This run uses the IHP SG13G2 PDK with a modified .lib file. The gates' delay, capacitance and power values were changed, so the results differ from those of the original IHP SG13G2. The other PDK files (.lef, .gds, wire RC) are unchanged.

$ cat src/rtl/logic_unit_pipe.sv
// logic_unit_pipe
//   Registered WIDTH-bit bitwise logic unit (AND/OR/XOR/NAND) with a
//   single-entry output register and valid/ready handshakes on both sides.
//   The unit sustains one operation per cycle. It also counts accepted
//   transactions.
//
// Ports
//   clk        rising-edge clock
//   rst        synchronous reset, active-high
//   in_valid   a/b/op valid this cycle
//   in_ready   block can accept this cycle
//   a, b       WIDTH-bit operands
//   op         00 AND, 01 OR, 10 XOR, 11 NAND
//   out_valid  out/out_zero hold a result
//   out_ready  consumer takes the result this cycle
//   out        registered result
//   out_zero   registered flag, result == 0
//   count      accepted inputs since reset (wraps)
module logic_unit_pipe #(
    parameter int WIDTH     = 8,
    parameter int CNT_WIDTH = 16
) (
    input  logic                 clk,
    input  logic                 rst,
    input  logic                 in_valid,
    output logic                 in_ready,
    input  logic [WIDTH-1:0]     a,
    input  logic [WIDTH-1:0]     b,
    input  logic [1:0]           op,
    output logic                 out_valid,
    input  logic                 out_ready,
    output logic [WIDTH-1:0]     out,
    output logic                 out_zero,
    output logic [CNT_WIDTH-1:0] count
);

    localparam logic [0:0] EMPTY = 1'b0;
    localparam logic [0:0] FULL  = 1'b1;

    logic [0:0]       state;
    logic [0:0]       state_nxt;
    logic [WIDTH-1:0] res;
    logic             accept;
    logic             take;

    assign out_valid = (state == FULL);
    // A full register frees up in the same cycle that the consumer drains it.
    assign in_ready  = !out_valid || out_ready;
    assign accept    = in_valid && in_ready;
    assign take      = out_valid && out_ready;

    always_comb begin
        res = '0;
        case (op)
            2'b00:   res = a & b;
            2'b01:   res = a | b;
            2'b10:   res = a ^ b;
            default: res = ~(a & b);
        endcase
    end

    always_comb begin
        state_nxt = state;
        case (state)
            EMPTY: if (accept) state_nxt = FULL;
            default: begin
                if (take && !accept) state_nxt = EMPTY;
            end
        endcase
    end

    always_ff @(posedge clk) begin
        if (rst) begin
            state    <= EMPTY;
            out      <= '0;
            out_zero <= 1'b0;
            count    <= '0;
        end else begin
            state <= state_nxt;
            // When the register drains without a refill, out/out_zero keep their last value.
            if (accept) begin
                out      <= res;
                out_zero <= (res == '0);
                count    <= count + CNT_WIDTH'(1);
            end
        end
    end

endmodule

$ cat config.mk
export PLATFORM = ihp-sg13g2
export DESIGN_NAME = logic_unit_pipe
export DESIGN_NICKNAME = d
export VERILOG_FILES = /design/src/rtl/logic_unit_pipe.sv
export SDC_FILE = /design/constraint.sdc
export NUM_CORES = 1
export LEC_CHECK = 0
export ABC_CLOCK_PERIOD_IN_PS = 2300
export BUFFER_PORTS_ARGS = -buffer_cell sg13g2_buf_2
export CORE_UTILIZATION = 57
export CTS_CLUSTER_SIZE = 5
export DETAILED_ROUTE_END_ITERATION = 8
export LIB_FILES = /design/modified/sg13g2_stdcell_typ_1p20V_25C.lib
export PLACE_DENSITY_LB_ADDON = 0.25
export SYNTH_ARGS = -nofsm -noshare
export SYNTH_HDL_FRONTEND = slang
export SYNTH_SLANG_ARGS = --single-unit
export TNS_END_PERCENT = 20
$ cat constraint.sdc
create_clock -name clk -period 2.3 [get_ports clk]
set_input_delay 0.69 -clock clk [delete_from_list [all_inputs] [get_ports clk]]
set_output_delay 0.69 -clock clk [all_outputs]
set_load 0.01 [all_outputs]
$ cat ihp-sg13g2_excerpts/config.mk
# Some lines of ihp-sg13g2/config.mk
# A value set with ?= is a default, which the design's own settings replace.
export DONT_USE_CELLS += \
sg13g2_lgcp_1 \
sg13g2_sighold \
sg13g2_slgcp_1 \
sg13g2_dfrbp_2
export IO_PLACER_V ?= Metal2
export IO_PLACER_H ?= Metal3
export MIN_ROUTING_LAYER    ?= Metal2
export MAX_ROUTING_LAYER    ?= Metal5
$ cat ihp-sg13g2_excerpts/tech.lef
# Some lines of ihp-sg13g2/lef/sg13g2_tech.lef
LAYER Metal1
  TYPE ROUTING ;
  DIRECTION HORIZONTAL ;
  PITCH 0.42 ;
  WIDTH 0.16 ;
END Metal1
LAYER Metal2
  TYPE ROUTING ;
  DIRECTION VERTICAL ;
  PITCH 0.48 ;
  WIDTH 0.20 ;
END Metal2
LAYER Metal3
  TYPE ROUTING ;
  DIRECTION HORIZONTAL ;
  PITCH 0.42 ;
  WIDTH 0.20 ;
END Metal3
LAYER Metal4
  TYPE ROUTING ;
  DIRECTION VERTICAL ;
  PITCH 0.48 ;
  WIDTH 0.20 ;
END Metal4
LAYER Metal5
  TYPE ROUTING ;
  DIRECTION HORIZONTAL ;
  PITCH 0.42 ;
  WIDTH 0.20 ;
END Metal5
# Some lines of ihp-sg13g2/lef/sg13g2_stdcell.lef
SITE CoreSite
  CLASS CORE ;
  SIZE 0.48 BY 3.78 ;
END CoreSite
$ cat ihp-sg13g2_excerpts/setRC.tcl
# Some lines of ihp-sg13g2/setRC.tcl
# Resistance in kohm and capacitance in pF, per um of wire. Final timing uses extracted values instead.
set_layer_rc -layer Metal2 -resistance 2.53519E-03 -capacitance 1.69121E-04
set_layer_rc -layer Metal3 -resistance 1.54329E-03 -capacitance 1.82832E-04
set_layer_rc -layer Metal4 -resistance 6.31424E-04 -capacitance 1.66454E-04
set_layer_rc -layer Metal5 -resistance 6.84051E-04 -capacitance 8.57431E-05
set_wire_rc -signal -resistance 2.07259E-03 -capacitance 1.73072E-04
set_wire_rc -clock -resistance 2.48603E-03 -capacitance 1.44812E-04
$ cat ihp-sg13g2_excerpts/modified/cells.lib
/* modified .lib (not the original values) */
/* Excerpt of the modified library that the flow read. It holds, for a selection of cell families,
   the type with the most instances after synthesis of the first run. Some cells of the worst setup
   path after layout of the first run are included. Delay tables are given for some arcs of that
   path, cut to the rows and columns near its slews and loads. Further tables are examples, with
   their first few index points only. Everything else is left out. */
/* /design/modified/sg13g2_stdcell_typ_1p20V_25C.lib (modified) */
library (sg13g2_stdcell_typ_1p20V_25C) {
  delay_model : table_lookup;
  capacitive_load_unit (1,pf);
  leakage_power_unit : "1pW";
  time_unit : "1ns";
  voltage_unit : "1V";
  nom_voltage : 1.2;
  power_lut_template (POWER_7x7ds1) {
    variable_1 : input_transition_time;
    variable_2 : total_output_net_capacitance;
  }
  lu_table_template (TIMING_DELAY_7x7ds1) {
    variable_1 : input_net_transition;
    variable_2 : total_output_net_capacitance;
  }
  power_lut_template (passive_POWER_7x1ds1) {
    variable_1 : input_transition_time;
  }
  cell (sg13g2_a21oi_1) {
    area : 9.072;
    cell_leakage_power : 58.3833;
    pin (Y) {
      direction : "output";
      function : "!((A1*A2)+B1)";
      max_capacitance : 0.3;
      timing () {
        related_pin : "A1";
        timing_sense : negative_unate;
        timing_type : combinational;
        cell_rise (TIMING_DELAY_7x7ds1) {
          index_1 ("0.0186, 0.0966, 0.174");
          index_2 ("0.001, 0.0234, 0.039");
          values ( \
            "0.0511321, 0.194786, 0.292922", \
            "0.0791861, 0.230167, 0.328765", \
            "0.0945429, 0.259913, 0.359765" \
          );
        }
      }
    }
    pin (A1) {
      direction : "input";
      capacitance : 0.00301392;
    }
    pin (A2) {
      direction : "input";
      capacitance : 0.00304949;
    }
    pin (B1) {
      direction : "input";
      capacitance : 0.00287829;
    }
  }
  cell (sg13g2_and2_1) {
    area : 9.072;
    cell_leakage_power : 100.455;
    pin (X) {
      direction : "output";
      function : "(A*B)";
      max_capacitance : 0.3;
      timing () {
        related_pin : "A";
        timing_sense : positive_unate;
        timing_type : combinational;
        cell_rise (TIMING_DELAY_7x7ds1) {
          index_1 ("0.0186, 0.0966");
          index_2 ("0.001, 0.0234");
          values ( \
            "0.0861867, 0.175607", \
            "0.128033, 0.218719" \
          );
        }
      }
    }
    pin (A) {
      direction : "input";
      capacitance : 0.00335618;
    }
    pin (B) {
      direction : "input";
      capacitance : 0.00334768;
    }
  }
  cell (sg13g2_buf_1) {
    area : 7.2576;
    cell_leakage_power : 66.1902;
    pin (X) {
      direction : "output";
      function : "A";
      max_capacitance : 0.3;
    }
    pin (A) {
      direction : "input";
      capacitance : 0.00237656;
    }
  }
  cell (sg13g2_buf_2) {
    area : 9.072;
    pin (X) {
      direction : "output";
      function : "A";
      max_capacitance : 0.6;
      timing () {
        related_pin : "A";
        timing_sense : positive_unate;
        timing_type : combinational;
        cell_fall (TIMING_DELAY_7x7ds1) {
          index_1 ("0.0186, 0.0966");
          index_2 ("0.001, 0.0468, 0.078");
          values ( \
            "0.0903506, 0.181401, 0.233405", \
            "0.144046, 0.237021, 0.289151" \
          );
        }
      }
    }
    pin (A) {
      direction : "input";
      capacitance : 0.00275022;
    }
  }
  cell (sg13g2_dfrbpq_1) {
    area : 48.9888;
    cell_leakage_power : 301.204;
    pin (Q) {
      direction : "output";
      function : "IQ";
      max_capacitance : 0.3;
      timing () {
        related_pin : "CLK";
        timing_sense : non_unate;
        timing_type : rising_edge;
        cell_rise (TIMING_DELAY_7x7ds1) {
          index_1 ("0.0186, 0.0966, 0.174");
          index_2 ("0.001, 0.0234, 0.039");
          values ( \
            "0.203206, 0.288023, 0.344334", \
            "0.252048, 0.337613, 0.394074", \
            "0.285418, 0.370825, 0.427272" \
          );
        }
      }
    }
    pin (CLK) {
      direction : "input";
      capacitance : 0.00351749;
      internal_power () {
        rise_power (passive_POWER_7x1ds1) {
          index_1 ("0.0186, 0.0966");
          values ( \
            "0.00927931, 0.00895482" \
          );
        }
      }
    }
    pin (D) {
      direction : "input";
      capacitance : 0.00180292;
    }
    pin (RESET_B) {
      direction : "input";
      capacitance : 0.00646006;
    }
    ff (IQ,IQN) {
      clear : "RESET_B'";
      clocked_on : "CLK";
      next_state : "D";
    }
  }
  cell (sg13g2_inv_1) {
    area : 5.4432;
    cell_leakage_power : 54.1828;
    pin (Y) {
      direction : "output";
      function : "!(A)";
      max_capacitance : 0.3;
      timing () {
        related_pin : "A";
        timing_sense : negative_unate;
        timing_type : combinational;
        cell_rise (TIMING_DELAY_7x7ds1) {
          index_1 ("0.0186, 0.0966");
          index_2 ("0.001, 0.0234, 0.039");
          values ( \
            "0.0310527, 0.128194, 0.193487", \
            "0.0601484, 0.192342, 0.260236" \
          );
        }
      }
    }
    pin (A) {
      direction : "input";
      capacitance : 0.00318287;
    }
  }
  cell (sg13g2_mux2_1) {
    area : 18.144;
    cell_leakage_power : 243.876;
    pin (X) {
      direction : "output";
      function : "(!S*A0)+(S*A1)";
      max_capacitance : 0.3;
      timing () {
        related_pin : "A0";
        timing_sense : positive_unate;
        timing_type : combinational;
        cell_rise (TIMING_DELAY_7x7ds1) {
          index_1 ("0.0186, 0.0966, 0.174");
          index_2 ("0.001, 0.0234, 0.039");
          values ( \
            "0.0699862, 0.132546, 0.171869", \
            "0.101446, 0.1643, 0.203709", \
            "0.122854, 0.1865, 0.226035" \
          );
        }
      }
    }
    pin (A0) {
      direction : "input";
      capacitance : 0.00342008;
    }
    pin (A1) {
      direction : "input";
      capacitance : 0.00354807;
    }
    pin (S) {
      direction : "input";
      capacitance : 0.00621188;
    }
  }
  cell (sg13g2_nand2_1) {
    area : 7.2576;
    cell_leakage_power : 69.0588;
    pin (Y) {
      direction : "output";
      function : "!(A*B)";
      max_capacitance : 0.3;
    }
    pin (A) {
      direction : "input";
      capacitance : 0.00395372;
    }
    pin (B) {
      direction : "input";
      capacitance : 0.00408002;
    }
  }
  cell (sg13g2_nand2b_2) {
    area : 14.5152;
    pin (Y) {
      direction : "output";
      function : "!(!A_N*B)";
      max_capacitance : 0.6;
      timing () {
        related_pin : "A_N";
        timing_sense : positive_unate;
        timing_type : combinational;
        cell_fall (TIMING_DELAY_7x7ds1) {
          index_1 ("0.0186, 0.0966");
          index_2 ("0.001, 0.0468");
          values ( \
            "0.0783186, 0.175057", \
            "0.11382, 0.210767" \
          );
        }
      }
    }
    pin (A_N) {
      direction : "input";
      capacitance : 0.00301356;
    }
    pin (B) {
      direction : "input";
      capacitance : 0.00769345;
    }
  }
  cell (sg13g2_nor2_1) {
    area : 7.2576;
    cell_leakage_power : 74.6312;
    pin (Y) {
      direction : "output";
      function : "!(A+B)";
      max_capacitance : 0.3;
      timing () {
        related_pin : "A";
        timing_sense : negative_unate;
        timing_type : combinational;
        cell_rise (TIMING_DELAY_7x7ds1) {
          index_1 ("0.0186, 0.0966, 0.174");
          index_2 ("0.001, 0.0234, 0.039");
          values ( \
            "0.0532738, 0.219605, 0.333624", \
            "0.0833255, 0.259131, 0.373534", \
            "0.0996544, 0.293619, 0.409481" \
          );
        }
      }
      internal_power () {
        related_pin : "B";
        rise_power (POWER_7x7ds1) {
          index_1 ("0.0186, 0.0966");
          index_2 ("0.001, 0.0234");
          values ( \
            "0.00193233, 0.00229375", \
            "0.00186016, 0.00207464" \
          );
        }
      }
    }
    pin (A) {
      direction : "input";
      capacitance : 0.00316231;
    }
    pin (B) {
      direction : "input";
      capacitance : 0.00303582;
    }
  }
  cell (sg13g2_o21ai_1) {
    area : 9.072;
    cell_leakage_power : 70.9184;
    pin (Y) {
      direction : "output";
      function : "!((A1+A2)*B1)";
      max_capacitance : 0.3;
      timing () {
        related_pin : "A1";
        timing_sense : negative_unate;
        timing_type : combinational;
        cell_rise (TIMING_DELAY_7x7ds1) {
          index_1 ("0.0186, 0.0966, 0.174");
          index_2 ("0.001, 0.0234");
          values ( \
            "0.0995938, 0.333204", \
            "0.142069, 0.381488", \
            "0.169687, 0.42281" \
          );
        }
      }
    }
    pin (A1) {
      direction : "input";
      capacitance : 0.00323669;
    }
    pin (A2) {
      direction : "input";
      capacitance : 0.00320698;
    }
    pin (B1) {
      direction : "input";
      capacitance : 0.00308124;
    }
  }
  cell (sg13g2_or2_1) {
    area : 9.072;
    cell_leakage_power : 65.4901;
    pin (X) {
      direction : "output";
      function : "(A+B)";
      max_capacitance : 0.3;
      timing () {
        related_pin : "A";
        timing_sense : positive_unate;
        timing_type : combinational;
        cell_rise (TIMING_DELAY_7x7ds1) {
          index_1 ("0.0186, 0.0966");
          index_2 ("0.001, 0.0234, 0.039");
          values ( \
            "0.0450934, 0.0978728, 0.132619", \
            "0.0748243, 0.128022, 0.162811" \
          );
        }
      }
    }
    pin (A) {
      direction : "input";
      capacitance : 0.00246875;
    }
    pin (B) {
      direction : "input";
      capacitance : 0.00229712;
    }
  }
  cell (sg13g2_tiehi) {
    area : 7.2576;
    cell_leakage_power : 32.517;
    pin (L_HI) {
      direction : "output";
      function : "1";
    }
  }
  cell (sg13g2_xor2_1) {
    area : 14.5152;
    cell_leakage_power : 188.513;
    pin (X) {
      direction : "output";
      function : "(A^B)";
      max_capacitance : 0.3;
      timing () {
        related_pin : "A";
        timing_sense : non_unate;
        timing_type : combinational;
        cell_rise (TIMING_DELAY_7x7ds1) {
          index_1 ("0.0186, 0.0966, 0.174");
          index_2 ("0.001, 0.0234");
          values ( \
            "0.0599007, 0.19448", \
            "0.0890864, 0.228242", \
            "0.106947, 0.256663" \
          );
        }
      }
      internal_power () {
        related_pin : "B";
        rise_power (POWER_7x7ds1) {
          index_1 ("0.0186, 0.0966, 0.174");
          index_2 ("0.001, 0.0234, 0.039");
          values ( \
            "0.00734733, 0.00691441, 0.00669059", \
            "0.00662679, 0.00656939, 0.00642478", \
            "0.00646586, 0.00648776, 0.00638163" \
          );
        }
      }
    }
    pin (A) {
      direction : "input";
      capacitance : 0.00545801;
    }
    pin (B) {
      direction : "input";
      capacitance : 0.00487883;
    }
  }
}
# results with the modified .lib
== After elaboration in Yosys (flattened, before gate mapping) ==
Cells that the tools add are included.
W data, S select, Z words.

* Register bits after elaboration: 26
* Input port bits: 22
* Output and inout bits: 27

* $add $sub $neg: 1
* Eq/ne operators: 2
* Multiplexer cells: 4
* Bitwise gates (word level): 4
* Reduce and logical (&&, ||, !) cells: 8

{| class="wikitable"
|+ Operator list
! kind !! number
|-
| $pmux W8 S3 || 1
|-
| $add A16 B1 Y16 const B || 1
|-
| $and A8 B8 Y8 || 1
|-
| $logic_not A8 Y1 || 1
|-
| $not A8 Y8 || 1
|-
| $or A8 B8 Y8 || 1
|-
| $xor A8 B8 Y8 || 1
|-
| $logic_and A1 B1 Y1 || 3
|-
| $mux W1 || 3
|-
| $eq A2 B1 Y1 const B || 1
|-
| $eq A2 B2 Y1 const B || 1
|-
| $logic_not A1 Y1 || 2
|-
| $logic_not A2 Y1 || 1
|-
| $logic_or A1 B1 Y1 || 1
|}

== Logic depth before layout (Yosys ltp) ==
Gate-level depths: netlist of the first run.

* Depth after elaboration: 7
* Mapped depth: 6
* Gate-level depth less buffers: 5

== Worst setup path before layout of the first run ==
OpenSTA, ideal clock, no wires.

* Kind: in2reg
* From: input out_ready
* To: register count[14]
* Arrival: 1.617 ns
* Required time: 2.142 ns
* Slack: 0.525 ns
* Stages: 6
* Buffers on the path: 1
* Cells stage by stage: nand2b_2 > and4_1 > buf_8 > nand3_1 > nor3_2 > mux2_1

* Longest elaborated chain between the ends: 2

{| class="wikitable"
|+ RTL lines
! element !! RTL line !! text
|-
| from (decl) || 31 || <nowiki>input logic out_ready,</nowiki>
|-
| $logic_or A1 B1 Y1 || 48 || <nowiki>assign in_ready = !out_valid || out_ready;</nowiki>
|-
| $logic_and A1 B1 Y1 || 49 || <nowiki>assign accept = in_valid && in_ready;</nowiki>
|-
| to (signal assigned) || 84 || <nowiki>count <= count + CNT_WIDTH'(1);</nowiki>
|-
| to (decl) || 34 || <nowiki>output logic [CNT_WIDTH-1:0] count</nowiki>
|}

No other way between the ends.
A chain may end at the register's enable or synchronous reset.

== Worst setup path in the final report of the first run ==
* From: input out_ready
* To: output in_ready

* Longest elaborated chain between the ends: 1

{| class="wikitable"
|+ RTL lines
! element !! RTL line !! text
|-
| $logic_or A1 B1 Y1 || 48 ||
|-
| to (decl) || 26 || <nowiki>output logic in_ready,</nowiki>
|}

No other way between the ends.

== Cells and area after synthesis of the first run, for the excerpt's cell types ==
{| class="wikitable"
|+ Instances and area
! cell type !! number !! area (sq um)
|-
| nor2_1 || 27 || 196.0
|-
| dfrbpq_1 || 26 || 1273.7
|-
| a21oi_1 || 15 || 136.1
|-
| nand2_1 || 15 || 108.9
|-
| o21ai_1 || 12 || 108.9
|-
| xor2_1 || 10 || 145.2
|-
| inv_1 || 7 || 38.1
|-
| buf_1 || 5 || 36.3
|-
| and2_1 || 4 || 36.3
|-
| or2_1 || 3 || 27.2
|-
| mux2_1 || 2 || 36.3
|-
| nand2b_2 || 1 || 14.5
|-
| buf_2 || 1 || 9.1
|-
| tiehi || 1 || 7.3
|-
| other types (16) || 48 || 575.1
|-
| all cells || 177 || 2748.8
|}

== Worst setup path after layout of the first run, arc by arc ==
Loads are pin plus wire capacitance. Wire resistance can move a delay away from a plain table lookup.

* Kind: in2out
* Input arrival: 0.6900 ns

{| class="wikitable"
|+ Arcs
! cell type !! timing arc !! edge in and out !! wire delay to the input (ns) !! slew at the input (ns) !! load (pF) !! cell delay (ns)
|-
| buf_2 || A -> X || fall -> fall || 0.0000 || 0.0001 || 0.0037 || 0.0828
|-
| nand2b_2 || A_N -> Y || fall -> fall || 0.0000 || 0.0278 || 0.0279 || 0.1390
|-
| buf_2 || A -> X || fall -> fall || 0.0002 || 0.0933 || 0.0133 || 0.1667
|}

* Arrival: 1.0790 ns
* Required time: 1.6100 ns
* Slack: 0.5310 ns

# results with the modified .lib
==> impl_metrics.py, run 1 <==
metrics = {
    "logic_synthesis": {
        "syn_area_per_cell_um2": 15.53,
        "ys_top_cells_by_area": "dfrbpq_1, nor2_1, xor2_1, a21oi_1, nand3_1",
        "yosysSeqAreaShare": 0.4634,
        "synth.largest_area_cell": "dfrbpq_1",
        "yosysTopAreaCellShare": 0.4634,
        "yosysWarnings": 1,
        "syn_inst": 177,
        "synthesis.area_um2": 2749,
        "synth_cell_types": 30,
        "yosys_register_bits": 26,
    },
    "placement": {
        "dpl.hpwl_mm": 4.117,
        "io_buffer_count": 48,
        "gp_congestion": 0.4948,
        "post-place-cells": 252,
        "dpl_cell_area_um2": 3324,
    },
    "critical_path": {
        "r2r_cells": 5,
        "crit_type": "in2out",
        "timing.rr.start": "count[0]$_SDFFE_PP0P_",
        "cp.required_ns": 1.61,
        "critPathLaunchType": "input pin",
        "reg2reg_slack_ns": 0.62,
        "end_kind": "primary output",
        "reg2reg_to": "count[14]$_SDFFE_PP0P_",
        "crit_arrival_ns": 1.08,
        "cp_max_fo": 6,
    },
    "timing": {
        "finalClockSkew_ns": 0.008461,
        "fin_hold_ws_ns": 0.4338,
        "grt_setup_unrepaired": "no",
        "setup_viol_count_final": 0,
        "drv_slew": 0,
        "tightest_slew_ns": 0.3448,
        "drv_fanout": 0,
        "max_freq_mhz": 565.3,
        "finalHoldViolations": 0,
        "fin_crit_sh": 0.7691,
        "fin_crit_ns": 1.769,
        "slew_headroom": 0.8625,
        "tns_ns": 0,
    },
    "finish": {
        "final_layout_size_suffix_gt1_frac": 0.2278,
        "diodes": 0,
        "nNetsFinal": 281,
        "area_growth_syn_to_layout_pct": 23.63,
        "fin_area_um2": 3398,
        "nFillCells": 260,
        "post-route-util": 0.7226,
        "stdcell_count": 259,
    },
    "power_and_ir_drop": {
        "power_density_nw_per_um2": 232.8,
        "p_int_uw": 621.3,
        "leakage_nw": 56.86,
        "sequentialPowerShare": 0.663,
        "power_frac_clock": 0.221,
        "combPwrFrac": 0.116,
        "switching_share": 0.2145,
        "ir_drop_mv": 2.012,
        "power.switching_uw": 169.6,
    },
    "drt": {
        "num_vias": 1383,
        "drt-vias-per-instance": 5.340,
        "route.detailed.drc": 0,
        "postRouteWirelength_mm": 5.014,
        "ant_nets": 0,
        "wl_per_cell_um": 19.36,
        "drt-initial-drc-count": 71,
        "dr.pass1.iters": 4,
    },
    "cts": {
        "worstSkewPairLatency_ns": 0.34,
        "cts_num_sinks": 26,
        "htree_levels": 2,
        "path_clk_slew_ns": 0.13,
        "cts_made_buffers": 5,
        "cts_tree": "done",
        "clk_path_buf_depth": 2,
        "ctsRootBufferMaster": "buf_2",
        "postCtsSetupBuffers": 0,
        "cts_hold_buf": 0,
        "post_cts_resized": 0,
    },
    "floorplanning": {
        "die_area_um2": 10910,
        "num_rows": 18,
        "fp.coreArea_um2": 4703,
        "tapCellCount": 0,
        "io_pins": 49,
        "die_h_um": 104.4,
        "die_x_um": 104.4,
        "initial_core_util": 0.5845,
    },
    "global_route": {
        "grt_overflow": 0,
        "grt_max_degree": 9,
        "antenna_found_initial": 0,
        "grt_first_pass_wirelength_mm": 8.316,
        "grt_pass1_vias": 1414,
        "track_usage": 0.06845,
    },
    "run": {
        "maxCapViolCount": 0,
    },
    "worst_hold_path": {
        "hp-class": "reg2reg",
        "min_to": "out[6]$_SDFFE_PP0P_",
        "hold_depth": 2,
        "min_from": "out[6]$_SDFFE_PP0P_",
    },
    "run_status": {
        "outcome": "finished clean",
    },
}
logic make-up after synthesis:
logic type / Yosys count / synth area share
AND/OR/NAND/NOR: 91 / 0.2984
XOR/XNOR: 14 / 0.07393
buffers and inverters: 15 / 0.05545
other: 1 / 0.002640
multiplexers: 2 / 0.01320
flip-flops: 26 / 0.4634
AO/OA/AOI/OAI: 28 / 0.09306
layout by cell type, fill, tap and decap left out:
master    synthesis  layout
and2_1            4       4
nand2b_2          1       1
nand3_1          13      13
tiehi             1      26
o21ai_1          12      12
mux2_1            2       2
nor3_2            1       1
xor2_1           10      10
buf_2             1      53
and3_2            1       1
and2_2            1       1
nand4_1           8       8
nor4_1            3       3
xnor2_1           4       4
a21oi_1          15      15
nor2_1           27      27
nand2_1          15      15
dfrbpq_1         26      26
nand3b_1          1       1
nor3_1            1       1
and3_1            3       3
or3_1             2       2
nor2b_1           5       5
buf_4             0       2
and4_1            2       2
a22oi_1           1       1
buf_1             5      10
inv_1             7       7
or2_1             3       3
cell usage after synthesis (all sizes together):
cell     n
nand2   15
nand4    8
nor2b    5
nor2    27
nand3   13
or3      2
nor3     2
o21ai   12
and4     2
dfrbpq  26
and2     5
xnor2    4
a22oi    1
or2      3
buf      8
nand3b   1
xor2    10
inv      7
tiehi    1
nand2b   1
mux2     2
and3     4
a21oi   15
nor4     3
through the flow:
step / power [mW] / worst slack (ns)
floorplan: 0.5935 / 0.5251
global placement: 0.6292 / 0.3689
detailed placement: 0.6316 / 0.3286
CTS: 0.7940 / 0.5282
global route: 0.8257 / 0.4817
finish: 0.7910 / 0.5310
sequential cells by signal, indices dropped and copies added, names as in the netlist:
name	count
count	16
out	8
out_valid	1
out_zero	1
metal layers:
layer | routed length [um] | track usage | vias up | part of all wire
Metal4 | 144 | 0.003610 | 0 | 0.029
Metal5 | 0 | 0 | - | 0
Metal2 | 2814 | 0.1814 | 594 | 0.56
Metal3 | 2054 | 0.09997 | 29 | 0.41
Metal1 | - | - | 760 | -
critical path, cell delays in order:
cell      delay, ns
buf_2          0.08
nand2b_2       0.14
buf_2          0.17
power by group through the flow:
stage | registers, mW | clock network (mW) | logic, mW
6_report | 0.525 | 0.175 | 0.0916
5_1_grt | 0.526 | 0.197 | 0.102
4_1_cts | 0.525 | 0.178 | 0.0910
3_5_place_dp | 0.541 | 0 | 0.0907
3_3_place_gp | 0.540 | 0 | 0.0889
2_1_floorplan | 0.542 | 0 | 0.0510
final cells by class:
| cell class | count | area [um^2] | share of cell area |
|---|---|---|---|
| Sequential cell | 26 | 1274 | 0.3748 |
| Timing Repair Buffer | 58 | 508.0 | 0.1495 |
| Inverter | 7 | 38.10 | 0.01121 |
| Clock buffer | 7 | 74.39 | 0.02189 |
| Multi-Input combinational cell | 135 | 1315 | 0.3871 |
| Tie cell | 26 | 188.7 | 0.05553 |
worst max path at each step:
stage | startpoint | end | depth (start not counted)
after floorplan | out_ready | count[14]$_SDFFE_PP0P_ | 6
after global placement | out_ready | count[14]$_SDFFE_PP0P_ | 6
after CTS | out_ready | in_ready | 3
after detailed placement | out_ready | count[14]$_SDFFE_PP0P_ | 6
final | out_ready | in_ready | 3
after global routing | count[0]$_SDFFE_PP0P_ | count[14]$_SDFFE_PP0P_ | 5
Power figures use the tool's default switching activity.
==> inputs of run 2 (changes only) <==
--- a/config.mk
+++ b/config.mk
@@ -5,9 +5,9 @@
 export SDC_FILE = /design/constraint.sdc
 export NUM_CORES = 1
 export LEC_CHECK = 0
-export ABC_CLOCK_PERIOD_IN_PS = 2300
+export ABC_CLOCK_PERIOD_IN_PS = 1800
 export BUFFER_PORTS_ARGS = -buffer_cell sg13g2_buf_2
-export CORE_UTILIZATION = 57
+export CORE_UTILIZATION = 53
 export CTS_CLUSTER_SIZE = 5
 export DETAILED_ROUTE_END_ITERATION = 8
 export LIB_FILES = /design/modified/sg13g2_stdcell_typ_1p20V_25C.lib
==> constraint.sdc (replaced) <==
create_clock -name clk -period 1.8 [get_ports clk]
set_input_delay 0.54 -clock clk [delete_from_list [all_inputs] [get_ports clk]]
set_output_delay 0.54 -clock clk [all_outputs]
set_load 0.01 [all_outputs]
# results with the modified .lib
==> impl_metrics.py, run 2 (synthesized netlist as in run 1, its figures left out) <==
metrics = {
    "run_status": {
        "outcome": "finished clean",
    },
    "drt": {
        "route.detailed.drc": 0,
        "postRouteWirelength_mm": 5.106,
        "wl_metal2_mm": 2.890,
        "wl_metal3_mm": 2.085,
        "wl_per_cell_um": 19.71,
        "drt-initial-drc-count": 29,
        "num_vias": 1340,
        "drt-vias-per-instance": 5.174,
        "dr.pass1.iters": 4,
        "route.metal4.wl_um": 129,
        "ant_nets": 0,
    },
    "critical_path": {
        "crit_type": "reg2out",
        "critPathLaunchType": "flip-flop",
        "path_cells": "buf_1 > buf_2",
        "cp_slowest_stage_delay_ns": 0.32,
        "cp.required_ns": 1.26,
        "crit_buf_inv": 2,
        "slowest_stage": "dfrbpq_1",
        "critPathTopFamily": "buffers and inverters",
        "cp_max_fo": 6,
        "crit_arrival_ns": 1.11,
        "end_kind": "primary output",
    },
    "timing": {
        "finalHoldViolations": 0,
        "finalClockSkew_ns": 0.008822,
        "max_freq_mhz": 606.9,
        "drv_slew": 0,
        "setup_viol_count_final": 0,
        "slew_headroom": 0.8635,
        "fin_crit_sh": 0.9154,
        "grt_setup_unrepaired": "no",
        "fin_crit_ns": 1.648,
        "tns_ns": 0,
        "tightest_slew_ns": 0.3422,
        "drv_fanout": 0,
    },
    "power_and_ir_drop": {
        "switching_share": 0.2072,
        "p_int_uw": 841.7,
        "power.switching_uw": 220.0,
        "power_frac_clock": 0.253,
        "combPwrFrac": 0.110,
        "leakage_nw": 61.77,
        "sequentialPowerShare": 0.637,
        "ir_drop_mv": 1.614,
        "power_density_nw_per_um2": 308.9,
    },
    "cts": {
        "clk_path_buf_depth": 2,
        "worstSkewPairLatency_ns": 0.32,
        "post_cts_resized": 0,
        "postCtsSetupBuffers": 0,
        "htree_levels": 2,
        "cts_num_sinks": 26,
        "cts_made_buffers": 5,
        "cts_tree": "done",
        "ctsRootBufferMaster": "buf_4",
        "path_clk_slew_ns": 0.08,
        "cts_hold_buf": 0,
    },
    "finish": {
        "final_layout_size_suffix_gt1_frac": 0.2394,
        "area_growth_syn_to_layout_pct": 25.02,
        "largestRegisters": "count x16, out x8",
        "fin_area_um2": 3436,
        "max_flop_register": "count",
        "layout.cells.most_common_list": "buf_2, nor2_1, dfrbpq_1, tiehi",
        "diodes": 0,
        "largest_reg_flops": 16,
        "multi_input_area_um2": 1315,
        "nFillCells": 257,
        "nNetsFinal": 281,
        "seq_area_um2": 1274,
        "final_common_cell": "buf_2",
    },
    "floorplanning": {
        "die_x_um": 107.0,
        "fp.coreArea_um2": 4866,
        "die_area_um2": 11450,
        "num_rows": 18,
        "tapCellCount": 0,
        "initial_core_util": 0.5649,
        "die_h_um": 107.0,
        "io_pins": 49,
    },
    "placement": {
        "gp_congestion": 0.4995,
        "dpl_cell_area_um2": 3335,
        "dpl.hpwl_mm": 4.170,
        "io_buffer_count": 48,
    },
    "global_route": {
        "antenna_found_initial": 0,
        "grt_max_degree": 9,
        "grt_first_pass_wirelength_mm": 8.013,
        "grt_pass1_vias": 1322,
        "grt_overflow": 0,
        "track_usage": 0.06529,
    },
    "run": {
        "maxCapViolCount": 0,
    },
    "worst_hold_path": {
        "hp-class": "reg2reg",
    },
}
run 2: worst min-delay path, delay by kind of cell, from the launching register on:
family           cells  cell delay [ns]
AO/OA/AOI/OAI        1             0.08
AND/OR/NAND/NOR      1             0.04
flip-flops           1             0.27
run 2: area by class of cell:
| cell class | count | area share |
|---|---|---|
| tie | 26 | 0.05491 |
| sequential | 26 | 0.3706 |
| timing repair buffer | 58 | 0.1510 |
| clock buffer | 7 | 0.02957 |
| inverter | 7 | 0.01109 |
| multi-input combinational | 135 | 0.3828 |
run 2: per-stage QoR:
stage | setup slack [ns] | power [mW] | hold slack, ns | utilization | cells
finish | 0.1522 | 1.062 | 0.4177 | 0.7062 | 259
global route | 0.06488 | 1.099 | 0.4511 | 0.7062 | 259
CTS | 0.1402 | 1.068 | 0.4194 | 0.7062 | 259
detailed placement | 0.07412 | 0.8070 | 0.3903 | 0.6853 | 252
global placement | 0.09015 | 0.8037 | 0.3789 | 0.6853 | 252
floorplan | 0.1751 | 0.7583 | 0.3972 | - | 202
run 2: power groups by stage:
| stage | Sequential [mW] | Combinational, mW | Clock (mW) |
|---|---|---|---|
| after floorplan | 0.693 | 0.0651 | 0 |
| after global routing | 0.677 | 0.130 | 0.292 |
| after global placement | 0.691 | 0.113 | 0 |
| after CTS | 0.676 | 0.116 | 0.276 |
| after detailed placement | 0.692 | 0.115 | 0 |
| final | 0.676 | 0.116 | 0.269 |
run 2: layer usage:
| layer | up-vias | track usage | part of all wire |
|---|---|---|---|
| Metal5 | - | 0 | 0 |
| Metal1 | 762 | - | - |
| Metal2 | 551 | 0.1700 | 0.57 |
| Metal4 | 0 | 0 | 0.025 |
| Metal3 | 27 | 0.09971 | 0.41 |
run 2: final timing paths:
kind	start	end	slack, ns	cells after the start
worst max register to register	count[0]$_SDFFE_PP0P_	count[8]$_SDFFE_PP0P_	0.20	6
worst min register to register	out[7]$_SDFFE_PP0P_	out[7]$_SDFFE_PP0P_	0.42	2
worst min-delay path	out[7]$_SDFFE_PP0P_	out[7]$_SDFFE_PP0P_	0.42	2
worst max-delay path	count[4]$_SDFFE_PP0P_	count[4]	0.15	2
==> inputs of run 3 (changes only) <==
--- a/config.mk
+++ b/config.mk
@@ -11,7 +11,7 @@
 export CTS_CLUSTER_SIZE = 5
 export DETAILED_ROUTE_END_ITERATION = 8
 export LIB_FILES = /design/modified/sg13g2_stdcell_typ_1p20V_25C.lib
-export PLACE_DENSITY_LB_ADDON = 0.25
+export PLACE_DENSITY = 0.92
 export SYNTH_ARGS = -nofsm -noshare
 export SYNTH_HDL_FRONTEND = slang
 export SYNTH_SLANG_ARGS = --single-unit
# results with the modified .lib
==> impl_metrics.py, run 3 (synthesized netlist as in run 1, its figures left out) <==
metrics = {
    "run_status": {
        "outcome": "finished clean",
    },
    "critical_path": {
        "crit_type": "reg2reg",
        "end_kind": "flip-flop",
        "cp.required_ns": 1.95,
        "cp_max_fo": 5,
        "crit_arrival_ns": 1.72,
        "critPathLaunchType": "flip-flop",
    },
    "finish": {
        "area_growth_syn_to_layout_pct": 24.95,
        "max_flop_register": "count",
        "seq_area_um2": 1274,
        "largest_reg_flops": 16,
        "diodes": 0,
        "multi_input_area_um2": 1315,
        "final_layout_size_suffix_gt1_frac": 0.2308,
        "nFillCells": 252,
        "final_common_cell": "buf_2",
        "nNetsFinal": 282,
        "fin_area_um2": 3435,
        "layout.cells.most_common_list": "buf_2, nor2_1, dfrbpq_1, tiehi",
        "largestRegisters": "count x16, out x8",
    },
    "drt": {
        "postRouteWirelength_mm": 5.317,
        "route.detailed.drc": 0,
        "wl_per_cell_um": 20.45,
        "dr.pass1.iters": 4,
        "ant_nets": 0,
        "num_vias": 1411,
        "drt-vias-per-instance": 5.427,
        "drt-initial-drc-count": 61,
    },
    "cts": {
        "path_clk_slew_ns": 0.08,
        "worstSkewPairLatency_ns": 0.31,
        "postCtsSetupBuffers": 0,
        "clk_path_buf_depth": 2,
        "cts_hold_buf": 0,
        "post_cts_resized": 0,
        "ctsRootBufferMaster": "buf_4",
        "cts_tree": "done",
        "htree_levels": 2,
        "cts_num_sinks": 26,
        "cts_made_buffers": 5,
    },
    "timing": {
        "tns_ns": 0,
        "grt_setup_unrepaired": "no",
        "max_freq_mhz": 634.6,
        "setup_ws_ns": 0.2241,
        "drv_fanout": 0,
        "finalHoldViolations": 0,
        "slew_headroom": 0.8583,
        "fin_crit_sh": 0.8755,
        "fin_hold_ws_ns": 0.4169,
        "fin_crit_ns": 1.576,
        "setup_viol_count_final": 0,
        "finalClockSkew_ns": 0.01148,
        "drv_slew": 0,
        "tightest_slew_ns": 0.3553,
    },
    "placement": {
        "post-place-ws_ns": 0.06173,
        "dpl_cell_area_um2": 3333,
        "gp_congestion": 0.4583,
        "dpl.hpwl_mm": 4.430,
        "io_buffer_count": 48,
    },
    "global_route": {
        "grt_overflow": 0,
        "grt_first_pass_wirelength_mm": 8.236,
        "track_usage": 0.06575,
        "grt_max_degree": 9,
        "antenna_found_initial": 0,
        "grt_pass1_vias": 1339,
    },
    "floorplanning": {
        "io_pins": 49,
        "initial_core_util": 0.5649,
        "die_area_um2": 11450,
        "fp.coreArea_um2": 4866,
        "die_h_um": 107.0,
        "tapCellCount": 0,
        "num_rows": 18,
        "die_x_um": 107.0,
    },
    "run": {
        "maxCapViolCount": 0,
    },
    "power_and_ir_drop": {
        "power_density_nw_per_um2": 308.5,
        "ir_drop_mv": 2.531,
        "leakage_nw": 62.98,
    },
    "worst_hold_path": {
        "hp-class": "reg2reg",
    },
}
==> run 3: path summary, 6_finish.rpt <==
| path | startpoint | to | slack, ns | cells past startpoint |
|---|---|---|---|---|
| worst max-delay path | count[0]$_SDFFE_PP0P_ | count[7]$_SDFFE_PP0P_ | 0.22 | 6 |
| worst min-delay path | out[6]$_SDFFE_PP0P_ | out[6]$_SDFFE_PP0P_ | 0.42 | 2 |
| worst max register to register | count[0]$_SDFFE_PP0P_ | count[7]$_SDFFE_PP0P_ | 0.22 | 6 |
| worst min register to register | out[6]$_SDFFE_PP0P_ | out[6]$_SDFFE_PP0P_ | 0.42 | 2 |
==> run 3: area by class of cell <==
type                            instances  area share
Inverter                                7     0.01109
Clock buffer                            7     0.02958
Multi-Input combinational cell        135      0.3830
Timing Repair Buffer                   59      0.1506
Sequential cell                        26      0.3708
Tie cell                               26     0.05494
==> run 3: power by group <==
group / internal [mW] / switching (mW)
registers: 0.667 / 0.00905
logic: 0.0475 / 0.0706
clock network: 0.127 / 0.138
==> run 3: per-layer routing <==
metal   track usage  wire length, um
Metal2       0.1876             3215
Metal5            0                0
Metal3      0.08798             1996
Metal4            0              105
==> run 3: worst max-delay path, stage by stage, from the launching register on <==
cell      delay (ns)
dfrbpq_1        0.33
and3_2          0.25
and4_1          0.29
buf_1           0.23
nand3_1         0.12
xor2_1          0.12
nor2_1          0.08
==> run 3: stage by stage <==
step           std cells    util  total power, mW
6_report             260  0.7058            1.059
5_1_grt              260  0.7058            1.095
4_1_cts              260  0.7058            1.066
3_5_place_dp         253  0.6849           0.8078
3_3_place_gp         253  0.6849           0.8035
2_1_floorplan        202       -           0.7583
